$ cat src/rtl/spi_pkg.sv
// Shared definitions for the SPI responder: frame geometry, command layout and FSM states.
// SPI mode 3 throughout: SCK idles high, data sampled on the rising edge, shifted on the falling edge.
package spi_pkg;

    localparam int DATA_BYTES = 6;
    localparam int ADDR_W     = 7;
    localparam int CMD_RW_BIT = 7;

    typedef enum logic [1:0] {
        ST_IDLE    = 2'd0,
        ST_CMD     = 2'd1,
        ST_RD_DATA = 2'd2,
        ST_WR_DATA = 2'd3
    } state_t;

endpackage

$ cat src/rtl/spi_responder_if.sv
// SPI pin bundle between a master and the responder.
interface spi_responder_if;

    logic sck;
    logic cs;
    logic mosi;
    logic miso;

    modport master (output sck, output cs, output mosi, input miso);
    modport slave  (input sck, input cs, input mosi, output miso);

endinterface

$ cat src/rtl/spi_sync_edge.sv
// Two-flop synchroniser for an asynchronous SPI pin, with rise/fall pulses taken from
// the synchronised level against one further delayed copy.
module spi_sync_edge #(
    parameter logic RESET_VAL = 1'b0
) (
    input  logic clk,
    input  logic reset,
    input  logic raw,
    output logic level,
    output logic rise,
    output logic fall
);

    logic stage1;
    logic stage2;
    logic stage3;

    always_ff @(posedge clk) begin
        if (reset) begin
            stage1 <= RESET_VAL;
            stage2 <= RESET_VAL;
            stage3 <= RESET_VAL;
        end else begin
            stage1 <= raw;
            stage2 <= stage1;
            stage3 <= stage2;
        end
    end

    assign level = stage2;
    assign rise  = stage2 & ~stage3;
    assign fall  = ~stage2 & stage3;

endmodule

$ cat src/rtl/spi_responder.sv
// Mode-3 SPI slave running on the system clock: decodes {R/W, addr} commands, streams a
// snapshot of sample_in on reads and emits address-tagged byte strobes on writes.
module spi_responder
    import spi_pkg::*;
#(
    parameter int DATA_BYTES = spi_pkg::DATA_BYTES,
    parameter int ADDR_W     = spi_pkg::ADDR_W
) (
    input  logic                    clk,
    input  logic                    reset,
    spi_responder_if.slave          spi,
    input  logic [8*DATA_BYTES-1:0] sample_in,
    output logic                    rd_strobe,
    output logic [ADDR_W-1:0]       cmd_addr,
    output logic                    wr_valid,
    output logic [ADDR_W-1:0]       wr_addr,
    output logic [7:0]              wr_data,
    output logic                    frame_err,
    output logic                    busy
);

    localparam int DATA_BITS = 8 * DATA_BYTES;
    localparam int BIT_CNT_W = $clog2(DATA_BITS + 1);
    localparam logic [BIT_CNT_W-1:0] LAST_RD_CNT = BIT_CNT_W'(DATA_BITS);
    localparam logic [BIT_CNT_W-1:0] BYTE_LAST   = BIT_CNT_W'(7);

    logic unused_sck_level;
    logic sck_rise;
    logic sck_fall;
    logic cs_level;
    logic cs_rise;
    logic cs_fall;
    logic [1:0] mosi_meta;
    logic mosi_bit;

    state_t                 state,    state_nxt;
    logic [BIT_CNT_W-1:0]   bit_cnt,  bit_cnt_nxt;
    logic [7:0]             rx_shift, rx_shift_nxt;
    logic [DATA_BITS-1:0]   tx_shift, tx_shift_nxt;
    logic [ADDR_W-1:0]      byte_idx, byte_idx_nxt;
    logic                   armed,    armed_nxt;
    logic                   miso_q,   miso_nxt;
    logic                   rd_strobe_nxt;
    logic                   wr_valid_nxt;
    logic                   frame_err_nxt;
    logic [ADDR_W-1:0]      cmd_addr_nxt;
    logic [ADDR_W-1:0]      wr_addr_nxt;
    logic [7:0]             wr_data_nxt;
    logic [7:0]             rx_word;

    spi_sync_edge #(.RESET_VAL(1'b1)) u_sck_sync (
        .clk   (clk),
        .reset (reset),
        .raw   (spi.sck),
        .level (unused_sck_level),
        .rise  (sck_rise),
        .fall  (sck_fall)
    );

    // cs resets low so a frame already in progress at reset release never looks armed.
    spi_sync_edge #(.RESET_VAL(1'b0)) u_cs_sync (
        .clk   (clk),
        .reset (reset),
        .raw   (spi.cs),
        .level (cs_level),
        .rise  (cs_rise),
        .fall  (cs_fall)
    );

    always_ff @(posedge clk) begin
        if (reset) begin
            mosi_meta <= 2'b11;
        end else begin
            mosi_meta <= {mosi_meta[0], spi.mosi};
        end
    end

    assign mosi_bit = mosi_meta[1];
    assign rx_word  = {rx_shift[6:0], mosi_bit};
    assign spi.miso = miso_q;
    assign busy     = (state != ST_IDLE);

    always_ff @(posedge clk) begin
        if (reset) begin
            state     <= ST_IDLE;
            bit_cnt   <= '0;
            rx_shift  <= '0;
            tx_shift  <= '0;
            byte_idx  <= '0;
            armed     <= 1'b0;
            miso_q    <= 1'b1;
            rd_strobe <= 1'b0;
            wr_valid  <= 1'b0;
            frame_err <= 1'b0;
            cmd_addr  <= '0;
            wr_addr   <= '0;
            wr_data   <= '0;
        end else begin
            state     <= state_nxt;
            bit_cnt   <= bit_cnt_nxt;
            rx_shift  <= rx_shift_nxt;
            tx_shift  <= tx_shift_nxt;
            byte_idx  <= byte_idx_nxt;
            armed     <= armed_nxt;
            miso_q    <= miso_nxt;
            rd_strobe <= rd_strobe_nxt;
            wr_valid  <= wr_valid_nxt;
            frame_err <= frame_err_nxt;
            cmd_addr  <= cmd_addr_nxt;
            wr_addr   <= wr_addr_nxt;
            wr_data   <= wr_data_nxt;
        end
    end

    always_comb begin
        state_nxt     = state;
        bit_cnt_nxt   = bit_cnt;
        rx_shift_nxt  = rx_shift;
        tx_shift_nxt  = tx_shift;
        byte_idx_nxt  = byte_idx;
        armed_nxt     = armed | cs_level;
        miso_nxt      = miso_q;
        rd_strobe_nxt = 1'b0;
        wr_valid_nxt  = 1'b0;
        frame_err_nxt = 1'b0;
        cmd_addr_nxt  = cmd_addr;
        wr_addr_nxt   = wr_addr;
        wr_data_nxt   = wr_data;

        // A cs rise ends the frame and takes priority over any sck edge in the same cycle.
        if (cs_rise) begin
            state_nxt     = ST_IDLE;
            miso_nxt      = 1'b1;
            bit_cnt_nxt   = '0;
            frame_err_nxt = (state != ST_IDLE) && (bit_cnt[2:0] != 3'd0);
        end else begin
            case (state)
                ST_IDLE: begin
                    if (armed && cs_fall) begin
                        state_nxt    = ST_CMD;
                        bit_cnt_nxt  = '0;
                        rx_shift_nxt = '0;
                        miso_nxt     = 1'b1;
                    end
                end
                ST_CMD: begin
                    if (sck_rise) begin
                        rx_shift_nxt = rx_word;
                        if (bit_cnt == BYTE_LAST) begin
                            cmd_addr_nxt = rx_word[ADDR_W-1:0];
                            bit_cnt_nxt  = '0;
                            if (rx_word[CMD_RW_BIT]) begin
                                tx_shift_nxt  = sample_in;
                                rd_strobe_nxt = 1'b1;
                                state_nxt     = ST_RD_DATA;
                            end else begin
                                byte_idx_nxt = '0;
                                state_nxt    = ST_WR_DATA;
                            end
                        end else begin
                            bit_cnt_nxt = bit_cnt + BIT_CNT_W'(1);
                        end
                    end
                end
                ST_RD_DATA: begin
                    // Counter saturates after the last payload bit; extra clocks read as 1.
                    if (sck_fall) begin
                        if (bit_cnt == LAST_RD_CNT) begin
                            miso_nxt = 1'b1;
                        end else begin
                            miso_nxt     = tx_shift[DATA_BITS-1];
                            tx_shift_nxt = {tx_shift[DATA_BITS-2:0], 1'b1};
                            bit_cnt_nxt  = bit_cnt + BIT_CNT_W'(1);
                        end
                    end
                end
                ST_WR_DATA: begin
                    if (sck_rise) begin
                        rx_shift_nxt = rx_word;
                        if (bit_cnt == BYTE_LAST) begin
                            wr_valid_nxt = 1'b1;
                            wr_data_nxt  = rx_word;
                            wr_addr_nxt  = cmd_addr + byte_idx;
                            byte_idx_nxt = byte_idx + ADDR_W'(1);
                            bit_cnt_nxt  = '0;
                        end else begin
                            bit_cnt_nxt = bit_cnt + BIT_CNT_W'(1);
                        end
                    end
                end
                default: begin
                    state_nxt = ST_IDLE;
                end
            endcase
        end
    end

endmodule
$ cat src/flat_wrapper.sv
// flat-port wrapper written by rule: the top's interface ports become plain ports
module spi_responder_flat import spi_pkg::*;
#(
    parameter int DATA_BYTES = spi_pkg::DATA_BYTES,
    parameter int ADDR_W     = spi_pkg::ADDR_W
)
  (clk, reset, sample_in, rd_strobe, cmd_addr, wr_valid, wr_addr, wr_data, frame_err, busy, spi_sck, spi_cs, spi_mosi, spi_miso);
  spi_responder_if spi_i ();
  input  logic clk;
  input  logic reset;
  input  logic [8*DATA_BYTES-1:0] sample_in;
  output logic rd_strobe;
  output logic [ADDR_W-1:0] cmd_addr;
  output logic wr_valid;
  output logic [ADDR_W-1:0] wr_addr;
  output logic [7:0] wr_data;
  output logic frame_err;
  output logic busy;
  input wire logic [$bits(spi_i.sck)-1:0] spi_sck;
  input wire logic [$bits(spi_i.cs)-1:0] spi_cs;
  input wire logic [$bits(spi_i.mosi)-1:0] spi_mosi;
  output wire logic [$bits(spi_i.miso)-1:0] spi_miso;
  assign spi_i.sck = spi_sck;
  assign spi_i.cs = spi_cs;
  assign spi_i.mosi = spi_mosi;
  assign spi_miso = spi_i.miso;
  spi_responder #(.DATA_BYTES(DATA_BYTES), .ADDR_W(ADDR_W)) u_core (.clk(clk), .reset(reset), .spi(spi_i), .sample_in(sample_in), .rd_strobe(rd_strobe), .cmd_addr(cmd_addr), .wr_valid(wr_valid), .wr_addr(wr_addr), .wr_data(wr_data), .frame_err(frame_err), .busy(busy));
endmodule
$ cat config.mk
export PLATFORM = asap7
export DESIGN_NAME = spi_responder_flat
export DESIGN_NICKNAME = d
export VERILOG_FILES = /design/src/rtl/spi_pkg.sv /design/src/rtl/spi_responder_if.sv /design/src/rtl/spi_sync_edge.sv /design/src/rtl/spi_responder.sv /design/src/flat_wrapper.sv
export SDC_FILE = /design/constraint.sdc
export NUM_CORES = 1
export LEC_CHECK = 0
export ABC_CLOCK_PERIOD_IN_PS = 276
export BUFFER_PORTS_ARGS = -buffer_cell BUFx2_ASAP7_75t_R
export CORE_ASPECT_RATIO = 1.4
export CORE_UTILIZATION = 53
export CORNER = TC
export DETAILED_ROUTE_END_ITERATION = 10
export PLACE_DENSITY = 0.77
export SLEW_MARGIN = 0
export SYNTH_ARGS = -nofsm -noshare
export SYNTH_HDL_FRONTEND = slang
export SYNTH_SLANG_ARGS = --single-unit
$ cat constraint.sdc
# times in ps, capacitances in fF
create_clock -name clk -period 276 [get_ports clk]
set_clock_uncertainty 10 [all_clocks]
set_input_delay 41.4 -clock clk [delete_from_list [all_inputs] [get_ports clk]]
set_output_delay 41.4 -clock clk [all_outputs]
set_load 2 [all_outputs]
* Word level (Yosys, flattened, before mapping) *
Index checks and enable logic that the tools add are counted.

storage, ports and cells
  logic and storage cells = 107
  register bits after elaboration = 105
  bits of input ports = 53
  output and inout port bits = 27

cells by class
  muxes and demuxes = 32
  reduce and logical (&&, ||, !) cells = 23
  add/sub/neg operators = 3
  equality and inequality tests = 15
  bitwise logic cells = 14

operators by type and width
  kind                                                             count
  48-bit two-way mux                                               5
  48-bit one-hot mux with 2 select lines                           1
  7-bit two-way mux                                                7
  6-bit two-way mux                                                5
  7-bit one-hot mux with 2 select lines                            2
  4-bit AND reduction                                              5
  6-bit one-hot mux with 3 select lines                            1
  2-bit by 1-bit != test with 1-bit output, second input constant  8
  7-bit AND reduction                                              2
  2-bit nonzero test                                               6
  1-bit inverter                                                   9
  7-bit by 1-bit adder with 7-bit output, second input constant    1
  7-bit adder                                                      1
  6-bit by 1-bit adder with 6-bit output, second input constant    1
  6-bit by 3-bit == test with 1-bit output, second input constant  1
  6-bit == test, second input constant                             1
  1-bit two-way mux                                                6
  2-bit two-way mux                                                3
  2-bit OR reduction                                               3
  5-bit OR reduction                                               1
  1-bit bitwise AND                                                4
  2-bit == test, second input constant                             2
  2-bit != test, second input constant                             2
  2-bit one-hot mux with 2 select lines                            1
  8 further kinds                                                  9

* Longest topological paths before layout *
Gate-level depths: netlist of the first run.

  depth in word-level cells = 5
  mapped depth = 8
  gate-level depth less buffers = 7

* Modules after synthesis *
Synthesis of the first run repeated with hierarchy kept, for this count alone.

second synthesis, totals
  cells, all modules = 653
  area, all modules = 80.686 µm²

by module, submodules not included
  module         area an instance (µm²)  sequential area each (µm²)  times used  cells each
  spi_responder  77.682                  28.868                      1           633
  spi_sync_edge  1.502                   0.875                       2           10

* Worst setup path before layout of the first run *
No wires, ideal clock.

  path kind = flip-flop to flip-flop
  start point = register u_core.bit_cnt[0]
  end point = register u_core.tx_shift[28]
  clock period less this slack = 301.1 ps
  setup slack = -25.1 ps
  data arrival time = 271.0 ps
  path buffers = 3
  setup time = 20.1 ps
  cell stages (with the launch flop) = 9
  required time = 245.9 ps
  path through = DFFHQNx1 > BUFx4f > NAND3x1 > OR4x1 > AND5x1 > NOR2x1 > BUFx3 > BUFx2 > OA211x2

between the ends
  longest elaborated chain between the ends = 3
  elaborated cells between the ends (all ways) = 5
  classes of those cells = 4 x eq/ne; 1 x reduce/logical

ends and longest elaborated chain
  element                                                                              RTL line                                    text
  start: declaration                                                                   spi_responder.sv:37                         logic [BIT_CNT_W-1:0] bit_cnt, bit_cnt_nxt;
  start signal: assignment                                                             spi_responder.sv:100                        bit_cnt <= bit_cnt_nxt;
  6-bit by 3-bit == test with 1-bit output or 6-bit == test (tied branches)            spi_responder.sv:149, spi_responder.sv:168
  2-bit by 1-bit != test with 1-bit output (no line) or 2-bit != test (tied branches)  n/a
  7-bit AND reduction (no line) *                                                      n/a
  end signal: assignment                                                               spi_responder.sv:102                        tx_shift <= tx_shift_nxt;
  end: declaration                                                                     spi_responder.sv:39                         logic [DATA_BITS-1:0] tx_shift, tx_shift_nxt;

Every way passes the cells marked *; elsewhere a longest branch is shown, timed or not.
A chain may end at the register's enable or synchronous reset.

* Worst setup path after layout of the first run *
  start point = register u_core.bit_cnt[3]
  end point = register u_core.tx_shift[1]

Same word-level chain as after synthesis.

==> run_results.csv, run 1 <==
group,metric,value,unit
synth,ys.warnings.count,1,
synth,yosysSeqAreaShare,38.5,%
sta,finalSetupViolCount,62,
grt,grt_usage,10.2,%
route,routedLengthm2,579,um
flow_run,maxCapViolCount,0,
sta,max_freq,3450,MHz
synth,synth_compound_area_share,22.7,%
placed_design,placement.setup.worst_slack,-7.47,ps
synth,synth_largest_area_cell,"DFFHQNx1",
floorplanning,die_area,204,um2
worst_setup_path,end_kind,"register",
floorplanning,die_w,12.3,um
route,wl,1700,um
synth,syn-num-nets,713,
route,wl_m3,920,um
clocking,numCtsBuffers,9,
synth,synthAdderAreaFrac,0.918,%
finish,num-nets-final,819,
finish,fin_area,94.2,um2
placed_design,numPortBuffers,79,
sta,fin_crit_sh,105,%
route,wire_per_inst,1.95,um
floorplanning,core,148,um2
sta,final_hold_viol_count,0,
synth,synth_ff_type,"DFFHQNx1",
run_status,run_status,"finished, violations left",
route,remaining_drc_errors,0,
floorplanning,initial_core_util,53.8,%
placed_design,dp_hpwl,1180,um
synth,async_flop_share,0,%
worst_setup_path,arrival,344,ps
floorplanning,rows,53,
worst_setup_path,start_kind,"register",
route,drt_pass1_iterations,4,
clocking,cts.clk_slew.worst_paths,31,ps
worst_setup_path,crit_fanout,16,
run_status,violations,"setup timing",
synth,yosysUniqueCellTypes,34,
grt,grt_start_max_net_pins,54,
finish,areaGrowthSynthToFinish,18.5,%
route,antenna_left,0,
floorplanning,die_height,16.5,um
finish,antenna_cells,0,
pwr,irDropWorstVdd,3650,uV
placed_design,place_area,89.8,um2
pwr,power,0.749,mW
grt,grt_pass1_wl,2720,um
placed_design,gp_congestion,0.539,
finish,drive_gt1_share,40.4,%
grt,first_global_vias,5831,
pwr,powerDensity,7950,mW/mm2
clocking,cts_tree,"done",
synth,yosys.area_share.simple,24.8,%
worst_setup_path,critPathKind,"reg2reg",
synth,synth_comb_area_leader,"simple AND/OR/NAND/NOR gates",
route,dr_wl_m4,156,um
sta,period_needed,290,ps
synth,avgSynthCellArea,0.121,um2
synth,synth_top_area_share,38.5,%
grt,overflow,0,
clocking,cts-root-buf,"BUFx4",
synth,synth_seq_cells,105,
sta,slew_viol_final,0,
route,vias,6259,
clocking,clk_latency,69,ps
route,vias_per_cell,7.14,
pwr,leakage,104,nW
clocking,h-tree-depth,3,
worst_setup_path,cp_data_required_time,331,ps
synth,synth_cells,659,
clocking,clockBufferDepth,2,
worst_hold_path,hp-class,"in2reg",
synth,netlist_area,79.4,um2
sta,slew_headroom,55.0,%
clocking,clkSinkCount,105,
sta,rsz0062_at_grt,"yes",
sta,setup_ws,-13.5,ps
synth,synthTopCellsByArea,"DFFHQNx1, OA211x2, AND3x1",
floorplanning,num_io_pins,80,
route,drtIter0Drc,187,
synth,synthXorXnorAreaFrac,1.82,%
sta,worst_pin_slew,144,ps
[registers in the layout, indices dropped and copies added, names as in the netlist, 2 cells and up]
signal,count
u_core.mosi_meta,2
u_core.tx_shift,48
u_core.byte_idx,7
u_core.cmd_addr,7
u_core.rx_shift,7
u_core.wr_addr,7
u_core.bit_cnt,6
u_core.wr_data,8
u_core.state,2
[critical path, stage by stage, from the launching register on]
cell and delay, ps:
DFFHQNx1 67, BUFx3 26, INVx2 8, OR4x1 44
AND5x2 35, BUFx6f 28, OR3x1 31, OA211x2 35
[cells by family (layout without fill, tap and decap cells)]
kind of cell	after synthesis	count (layout)
and+or+nand+nor	217	217
AOI/OAI and AO/OA	166	166
adders and majority gates	5	5
xor gates and xnor gates	9	9
DFF	105	105
buffers and inverters	157	268
[worst paths after layout]
kind / slack, ps / startpoint / cells after the start / end
worst max-delay path: -14 / u_core.bit_cnt[3]$_SDFFE_PP0P_ / 7 / u_core.tx_shift[1]$_SDFFE_PP0P_
worst min register to register: 34 / u_core.u_sck_sync.stage1$_SDFF_PP1_ / 1 / u_core.u_sck_sync.level$_SDFF_PP1_
worst min-delay path: 10 / sample_in[35] / 3 / u_core.tx_shift[35]$_SDFFE_PP0P_
worst max register to register: -14 / u_core.bit_cnt[3]$_SDFFE_PP0P_ / 7 / u_core.tx_shift[1]$_SDFFE_PP0P_
[routing by layer]
| metal | up-vias | part of all wire (%) | track usage [%] |
|---|---|---|---|
| M2 | 3341 | 34 | 22.2 |
| M6 | 0 | 0 | 0 |
| M5 | 0 | 2.8 | 2.70 |
| M1 | 2487 | - | - |
| M7 | - | 0 | 0 |
| M4 | 53 | 9.2 | 2.52 |
| M3 | 378 | 54 | 21.8 |
[power breakdown]
group	switching [mW]	total (mW)	internal (mW)
Sequential	0.00155	0.450	0.448
Combinational	0.0281	0.0582	0.0300
Clock	0.152	0.240	0.0885
Total	0.182	0.749	0.567
[layout make-up]
class	instances	area, um2
clock buffer	13	1.34
fill	757	53.4
timing repair buffer	150	13.3
inverter	102	4.52
sequential	105	30.7
tap	106	3.09
clock inverter	3	0.277
multi-input combinational	397	41.0
[layout by cell type (no fill, tap or decap), drive strengths merged, types with 4 or more instances in the layout]
master | Yosys | routed
OA211 | 67 | 67
NOR2 | 9 | 9
AOI21 | 12 | 12
MAJ | 4 | 4
OR2 | 14 | 14
DFFHQN | 105 | 105
AO32 | 10 | 10
OA21 | 8 | 8
BUF | 55 | 163
AND5 | 6 | 6
AO21 | 60 | 60
XOR2 | 5 | 5
AND2 | 14 | 14
AND3 | 63 | 63
INV | 102 | 105
NAND2 | 28 | 28
AND4 | 8 | 8
OR4 | 11 | 11
XNOR2 | 4 | 4
OR3 | 59 | 59
[Yosys cell counts (all sizes together), types with 4 or more instances]
cell type / instances
DFFHQN: 105
OR2: 14
BUF: 55
OA211: 67
XOR2: 5
OR4: 11
INV: 102
AND2: 14
MAJ: 4
NOR2: 9
NAND2: 28
AO32: 10
OR3: 59
AND3: 63
OA21: 8
AOI21: 12
AO21: 60
AND5: 6
AND4: 8
XNOR2: 4
[per-stage QoR]
| step | setup TNS [ps] | instances | hold slack, ps | util [%] |
|---|---|---|---|---|
| 2_1_floorplan | -269 | 659 | 35.7 | - |
| 3_3_place_gp | -146 | 838 | 36.2 | 60.9 |
| 3_5_place_dp | -241 | 838 | 37.1 | 60.9 |
| 4_1_cts | -535 | 865 | 0.663 | 62.9 |
| 5_1_grt | -929 | 876 | 4.75 | 63.8 |
| 6_report | -611 | 876 | 10.2 | 63.8 |
[repair_timing]
item / 4_1_cts / 5_1_grt
hold endpoints to repair: 3 / 1
pin swaps: 37 / 14
gates cloned: 1 / 3
hold buffers: 6 / 1
endpoints found under the setup margin: 66 / 74
setup buffers: 4 / 7
resized for setup: 12 / 13
Note: power is estimated with default switching activity, not from simulation.
==> inputs of run 2 (changes only) <==
- CORE_UTILIZATION: 53 -> 35
- PLACE_DENSITY: 0.77 -> 0.56
==> run 2 against run 1 <==
  * The flow still finishes with violations (setup timing)
  * Fmax up 2.9%
  * Die area up 43%
  * Utilization decreased by 21 points
  * Combinational power rose by 0.7%
  * Register-to-register slack better by 8 ps
  * Non-clock buffer count grew 4
  * Cell count rose by 3.2%
  * Routed wire length grew 5.0%
  * Sequential power hardly changed
  * Sequential share of layout area shrank 0.53 points
  * Clock power grew 20%
  * Via count shrank 0.42%
  * Critical path type unchanged
  * Largest cell class unchanged
==> run_results.csv, run 2 (synthesized netlist as in run 1, its figures left out) <==
group,metric,value,unit
placed_design,placement.setup.worst_slack,-11.3,ps
run_status,run_status,"finished, violations left",
finish,regMostFlops,"u_core.tx_shift",
worst_setup_path,critPathKind,"reg2reg",
sta,rsz0062_at_grt,"yes",
clocking,clk_latency,68,ps
worst_setup_path,rr_startpoint,"u_core.bit_cnt[0]$_SDFFE_PP0P_",
sta,period_needed,281,ps
clocking,h-tree-depth,3,
pwr,leakage,106,nW
route,drtIter0Drc,220,
finish,fillers,1142,
floorplanning,die_area,292,um2
clocking,cts_tree,"done",
grt,first_global_vias,6000,
floorplanning,rows,65,
worst_setup_path,rr_endpoint,"u_core.tx_shift[29]$_SDFFE_PP0P_",
sta,max_freq,3550,MHz
floorplanning,die_w,14.7,um
placed_design,dp_hpwl,1230,um
worst_hold_path,hold_depth,4,
clocking,clockBufferDepth,2,
finish,areaGrowthSynthToFinish,20.5,%
route,antenna_left,0,
grt,m2_usage,16.2,%
worst_setup_path,rrSetupSlack,-5,ps
clocking,numCtsBuffers,9,
floorplanning,num_io_pins,80,
sta,setup_ws,-5.36,ps
sta,fin_crit_sh,102,%
worst_hold_path,whs_endpoint,"u_core.tx_shift[0]$_SDFFE_PP0P_",
flow_run,maxCapViolCount,0,
worst_setup_path,crit_fanout,17,
clocking,cts-root-buf,"BUFx4",
route,drt_pass1_iterations,4,
worst_setup_path,arrival,336,ps
worst_hold_path,hp-class,"in2reg",
worst_setup_path,path_delay_family,"simple AND/OR/NAND/NOR gates",
worst_hold_path,min_from,"sample_in[0]",
finish,final_util,43.0,%
finish,drive_gt1_share,40.6,%
finish,antenna_cells,0,
clocking,clkSinkCount,105,
clocking,cts.clk_slew.worst_paths,30,ps
worst_setup_path,crit_slowest_cell,"DFFHQNx2",
pwr,irDropWorstVdd,2770,uV
grt,grt_usage,7.54,%
grt,grt_util_m3,16.1,%
floorplanning,initial_core_util,35.7,%
worst_setup_path,crit_buf_inv,1,
route,wire_per_inst,1.98,um
run_status,violations,"setup timing",
pwr,powerDensity,8330,mW/mm2
sta,tns,-146,ps
grt,grt_start_max_net_pins,49,
route,wl,1790,um
worst_setup_path,end_kind,"register",
grt,overflow,0,
route,vias,6233,
grt,busiest_layer,"M2",
sta,final_hold_viol_count,0,
route,remaining_drc_errors,0,
sta,slew_headroom,62.1,%
finish,biggestRegsByFlops,"u_core.tx_shift: 48 flops, u_core.wr_data: 8 flops",
worst_setup_path,start_kind,"register",
worst_setup_path,crit_path_cell_trace,"NAND3x2 > OR4x1 > AND5x2 > BUFx6f > OR3x1 > OA211x2",
worst_setup_path,reg2reg_depth,6,
sta,finalSetupViolCount,45,
placed_design,numPortBuffers,79,
finish,largest_reg_flops,48,
finish,final_cell_mix,"DFFHQNx1, INVx1, BUFx2, OA211x2, AND3x1",
route,vias_per_cell,6.89,
sta,worst_pin_slew,121,ps
grt,grt_pass1_wl,2830,um
floorplanning,die_height,19.8,um
floorplanning,core,223,um2
finish,layout_commonest_cell,"DFFHQNx1",
placed_design,gp_congestion,0.542,
grt,grt_use_m4,1.93,%
worst_setup_path,cp_data_required_time,330,ps
worst_setup_path,slowest_delay,79,ps
finish,num-nets-final,823,
sta,slew_viol_final,0,
==> run 2: cell count changes in the layout (fill, tap and decap cells not counted), sizes merged <==
cell	before	now
BUF	163	167
==> run 2: power breakdown <==
group,internal (mW),switching (mW)
Clock,0.128,0.160
Sequential,0.448,0.00175
Combinational,0.0300,0.0285
Total,0.606,0.191
==> run 2: worst max path at each step <==
stage / slack (ps) / from / endpoint / cells after the start
detailed placement: -11 / u_core.bit_cnt[0]$_SDFFE_PP0P_ / u_core.tx_shift[32]$_SDFFE_PP0P_ / 6
global route: -11 / u_core.bit_cnt[0]$_SDFFE_PP0P_ / u_core.tx_shift[42]$_SDFFE_PP0P_ / 6
finish: -5 / u_core.bit_cnt[0]$_SDFFE_PP0P_ / u_core.tx_shift[29]$_SDFFE_PP0P_ / 6
floorplan: -8 / u_core.state[1]$_SDFFE_PP0P_ / u_core.rx_shift[4]$_SDFFE_PP0P_ / 7
CTS: -5 / u_core.bit_cnt[4]$_SDFFE_PP0P_ / u_core.tx_shift[46]$_SDFFE_PP0P_ / 6
global placement: -7 / u_core.bit_cnt[1]$_SDFFE_PP0P_ / u_core.tx_shift[15]$_SDFFE_PP0P_ / 6
==> run 2: tightest hold or removal path, delay by kind of cell <==
family                 cells  cell delay (ps)
AND/OR/NAND/NOR            1               24
AO/OA/AOI/OAI              1               10
buffers and inverters      2               23
==> run 2: timing repair <==
action / in CTS / in global routing
pin swaps: 11 / 22
hold buffers: 7 / 0
setup buffers: 8 / 6
resized for setup: 15 / 11
hold endpoints to repair: 5 / 0
endpoints found under the setup margin: 67 / 84
gates cloned: 2 / 0
==> run 2: layout make-up <==
type | instances | area [um2] | area share [%]
inverter | 102 | 4.55 | 4.75
sequential | 105 | 30.7 | 32.1
timing repair buffer | 154 | 13.6 | 14.2
multi-input combinational | 397 | 41.0 | 42.8
tap | 130 | 3.79 | 3.96
clock buffer | 13 | 1.75 | 1.83
clock inverter | 3 | 0.335 | 0.350
==> run 2: layer usage <==
layer  wire length (um)  vias to the layer above  part of all wire (%)
M7                    0                        -                     0
M6                    0                        0                     0
M5                   54                        0                   3.0
M4                  127                       49                   7.1
M3                  922                      317                    52
M2                  684                     3372                    38
M1                    -                     2495                     -
==> run 2: per-stage QoR <==
stage | hold slack [ps] | instance area (um2) | cells | total power, mW
final | 4.88 | 95.7 | 904 | 0.797
after global routing | 2.28 | 95.7 | 904 | 0.818
after CTS | 4.07 | 94.8 | 898 | 0.800
after detailed placement | 37.1 | 90.7 | 865 | 0.524
after global placement | 36.2 | 90.7 | 865 | 0.524
after floorplan | 35.7 | 80.8 | 659 | 0.504
==> inputs of run 3 (changes only) <==
- GPL_TIMING_DRIVEN: default -> 0
- RECOVER_POWER: default -> 50
- SLEW_MARGIN: 0 -> 40
==> run 3 against run 2 <==
  * The run still ends with setup timing unresolved
  * Via count increased by 2.8%
  * Total power increased by 2.8%
  * Utilization increased by 1.5 points
  * Routed wire length increased by 6.3%
  * Register-to-register slack got worse by 24 ps
  * Sequential cell count unchanged
  * Global-route usage increased by 0.35 points
  * Cell count increased by 3.3%
  * Critical path depth increased by 2
  * Fmax decreased by 7.9%
  * Clock power increased by 7.3%
  * Critical endpoint is now u_core.tx_shift[45]$_SDFFE_PP0P_
  * Largest power group unchanged
  * Highest routed layer unchanged
==> run_results.csv, run 3 (synthesized netlist as in run 1, its figures left out) <==
group,metric,value,unit
run_status,run_status,"finished, violations left",
run_status,violations,"setup timing",
placed_design,placement.setup.worst_slack,-38.5,ps
grt,grt_usage,7.89,%
worst_hold_path,hp-class,"in2reg",
finish,regMostFlops,"u_core.tx_shift",
grt,grt_pass1_wl,2950,um
sta,finalSetupViolCount,69,
sta,worst_pin_slew,70.6,ps
finish,final_util,44.4,%
grt,grt_start_max_net_pins,18,
placed_design,gp_congestion,0.561,
worst_setup_path,reg2reg_depth,8,
pwr,powerDensity,8280,mW/mm2
placed_design,dp_hpwl,1350,um
worst_setup_path,crit_slowest_cell,"DFFHQNx1",
worst_setup_path,cp_data_required_time,331,ps
clocking,cts-root-buf,"BUFx4",
finish,instances_no_fill,934,
worst_setup_path,start_kind,"register",
floorplanning,die_height,19.8,um
sta,max_freq,3270,MHz
worst_setup_path,cpMostUsedCell,"BUFx6f",
worst_setup_path,arrival,361,ps
finish,fillers,1162,
route,antenna_left,0,
sta,period_needed,306,ps
flow_run,maxCapViolCount,0,
finish,seq_area,30.7,um2
sta,slew_viol_final,0,
floorplanning,die_area,292,um2
placed_design,numPortBuffers,78,
sta,fin_crit_sh,111,%
clocking,h-tree-depth,3,
sta,rsz0062_at_grt,"yes",
finish,biggestRegsByFlops,"u_core.tx_shift: 48 flops, u_core.wr_data: 8 flops",
route,vias_per_cell,6.86,
clocking,numCtsBuffers,9,
worst_setup_path,cp_num_cells,8,
route,remaining_drc_errors,0,
pwr,irDropWorstVdd,3410,uV
clocking,clockBufferDepth,2,
finish,largest_reg_flops,48,
route,drtIter0Drc,148,
route,vias,6408,
route,wire_per_inst,2.04,um
finish,multiInputGateArea,41.2,um2
floorplanning,die_w,14.7,um
clocking,cts_tree,"done",
sta,slew_headroom,77.9,%
grt,first_global_vias,5982,
route,routedLengthm2,697,um
finish,drive_gt1_share,42.5,%
clocking,clkSinkCount,105,
worst_setup_path,crit_fanout,10,
finish,num-nets-final,853,
sta,final_hold_viol_count,0,
worst_setup_path,critPathKind,"reg2reg",
route,top_layer,"M5",
placed_design,dp.cells,867,
sta,setup_ws,-29.5,ps
route,wl,1900,um
clocking,cts.clk_slew.worst_paths,32,ps
floorplanning,num_io_pins,80,
worst_hold_path,hold_depth,3,
finish,layout_commonest_cell,"BUFx2",
floorplanning,initial_core_util,35.7,%
worst_setup_path,end_kind,"register",
grt,overflow,0,
worst_setup_path,crit_path_cell_trace,"BUFx6f > NAND3x2 > OR4x1 > AND5x2 > BUFx6f > BUFx12f > OR3x1 > OA211x2",
floorplanning,core,223,um2
worst_setup_path,slowest_delay,59,ps
floorplanning,rows,65,
route,dr_wl_m4,150,um
clocking,clk_latency,68,ps
worst_setup_path,crit_buf_inv,3,
pwr,leakage,112,nW
finish,areaGrowthSynthToFinish,24.5,%
route,wl_m3,992,um
route,drt_pass1_iterations,4,
finish,antenna_cells,0,
finish,final_cell_mix,"BUFx2, DFFHQNx1, INVx1, OA211x2, AND3x1",
worst_setup_path,path_delay_family,"simple AND/OR/NAND/NOR gates",
[run 3: final timing paths]
path                                                     start                          endpoint  slack (ps)
worst min-delay path                                     reset    u_core.wr_addr[4]$_SDFFE_PP0P_           7
worst min register to register  u_core.mosi_meta[0]$_SDFF_PP1_    u_core.mosi_meta[1]$_SDFF_PP1_          36
worst max-delay path            u_core.bit_cnt[0]$_SDFFE_PP0P_  u_core.tx_shift[45]$_SDFFE_PP0P_         -30
worst max register to register  u_core.bit_cnt[0]$_SDFFE_PP0P_  u_core.tx_shift[45]$_SDFFE_PP0P_         -30
[run 3: cell type report]
| class | count | share of cell area, % |
|---|---|---|
| multi-input combinational | 397 | 41.6 |
| sequential | 105 | 31.0 |
| timing repair buffer | 129 | 10.4 |
| buffer | 55 | 6.09 |
| inverter | 102 | 4.55 |
| tap | 130 | 3.83 |
| clock buffer | 13 | 2.00 |
| clock inverter | 3 | 0.501 |
[run 3: power by group]
part           switching [mW]  total, mW  internal (mW)
sequential            0.00168      0.450          0.448
clock                   0.161      0.309          0.148
combinational          0.0299     0.0605         0.0305
[run 3: worst reg2reg max path, stage by stage (launching register included)]
cell	delay, ps
DFFHQNx1	59
BUFx6f	23
NAND3x2	12
OR4x1	48
AND5x2	37
BUFx6f	26
BUFx12f	24
OR3x1	29
OA211x2	35
[run 3: routing by layer]
layer,GRT usage (%),up-vias
M1,-,2556
M2,17.0,3454
M3,16.9,340
M4,1.81,58
M5,2.50,0
M6,0,0
M7,0,-
[run 3: per-stage QoR]
stage	hold slack (ps)	area [um2]	total power [mW]	TNS, ps
after floorplan	35.7	80.8	0.504	-269
after global placement	36.3	90.3	0.523	-1987
after detailed placement	36.9	90.3	0.523	-2064
after CTS	4.88	96.7	0.823	-1296
after global routing	4.12	98.9	0.839	-1702
final	6.85	98.9	0.819	-1267
[run 3: what timing repair did]
item,4_1_cts,5_1_grt
gates resized for setup,24,13
endpoints found under the setup margin,88,84
setup buffers,21,19
pin swaps,13,18
hold endpoints to repair,6,0
hold buffers,9,0
cloned,2,2
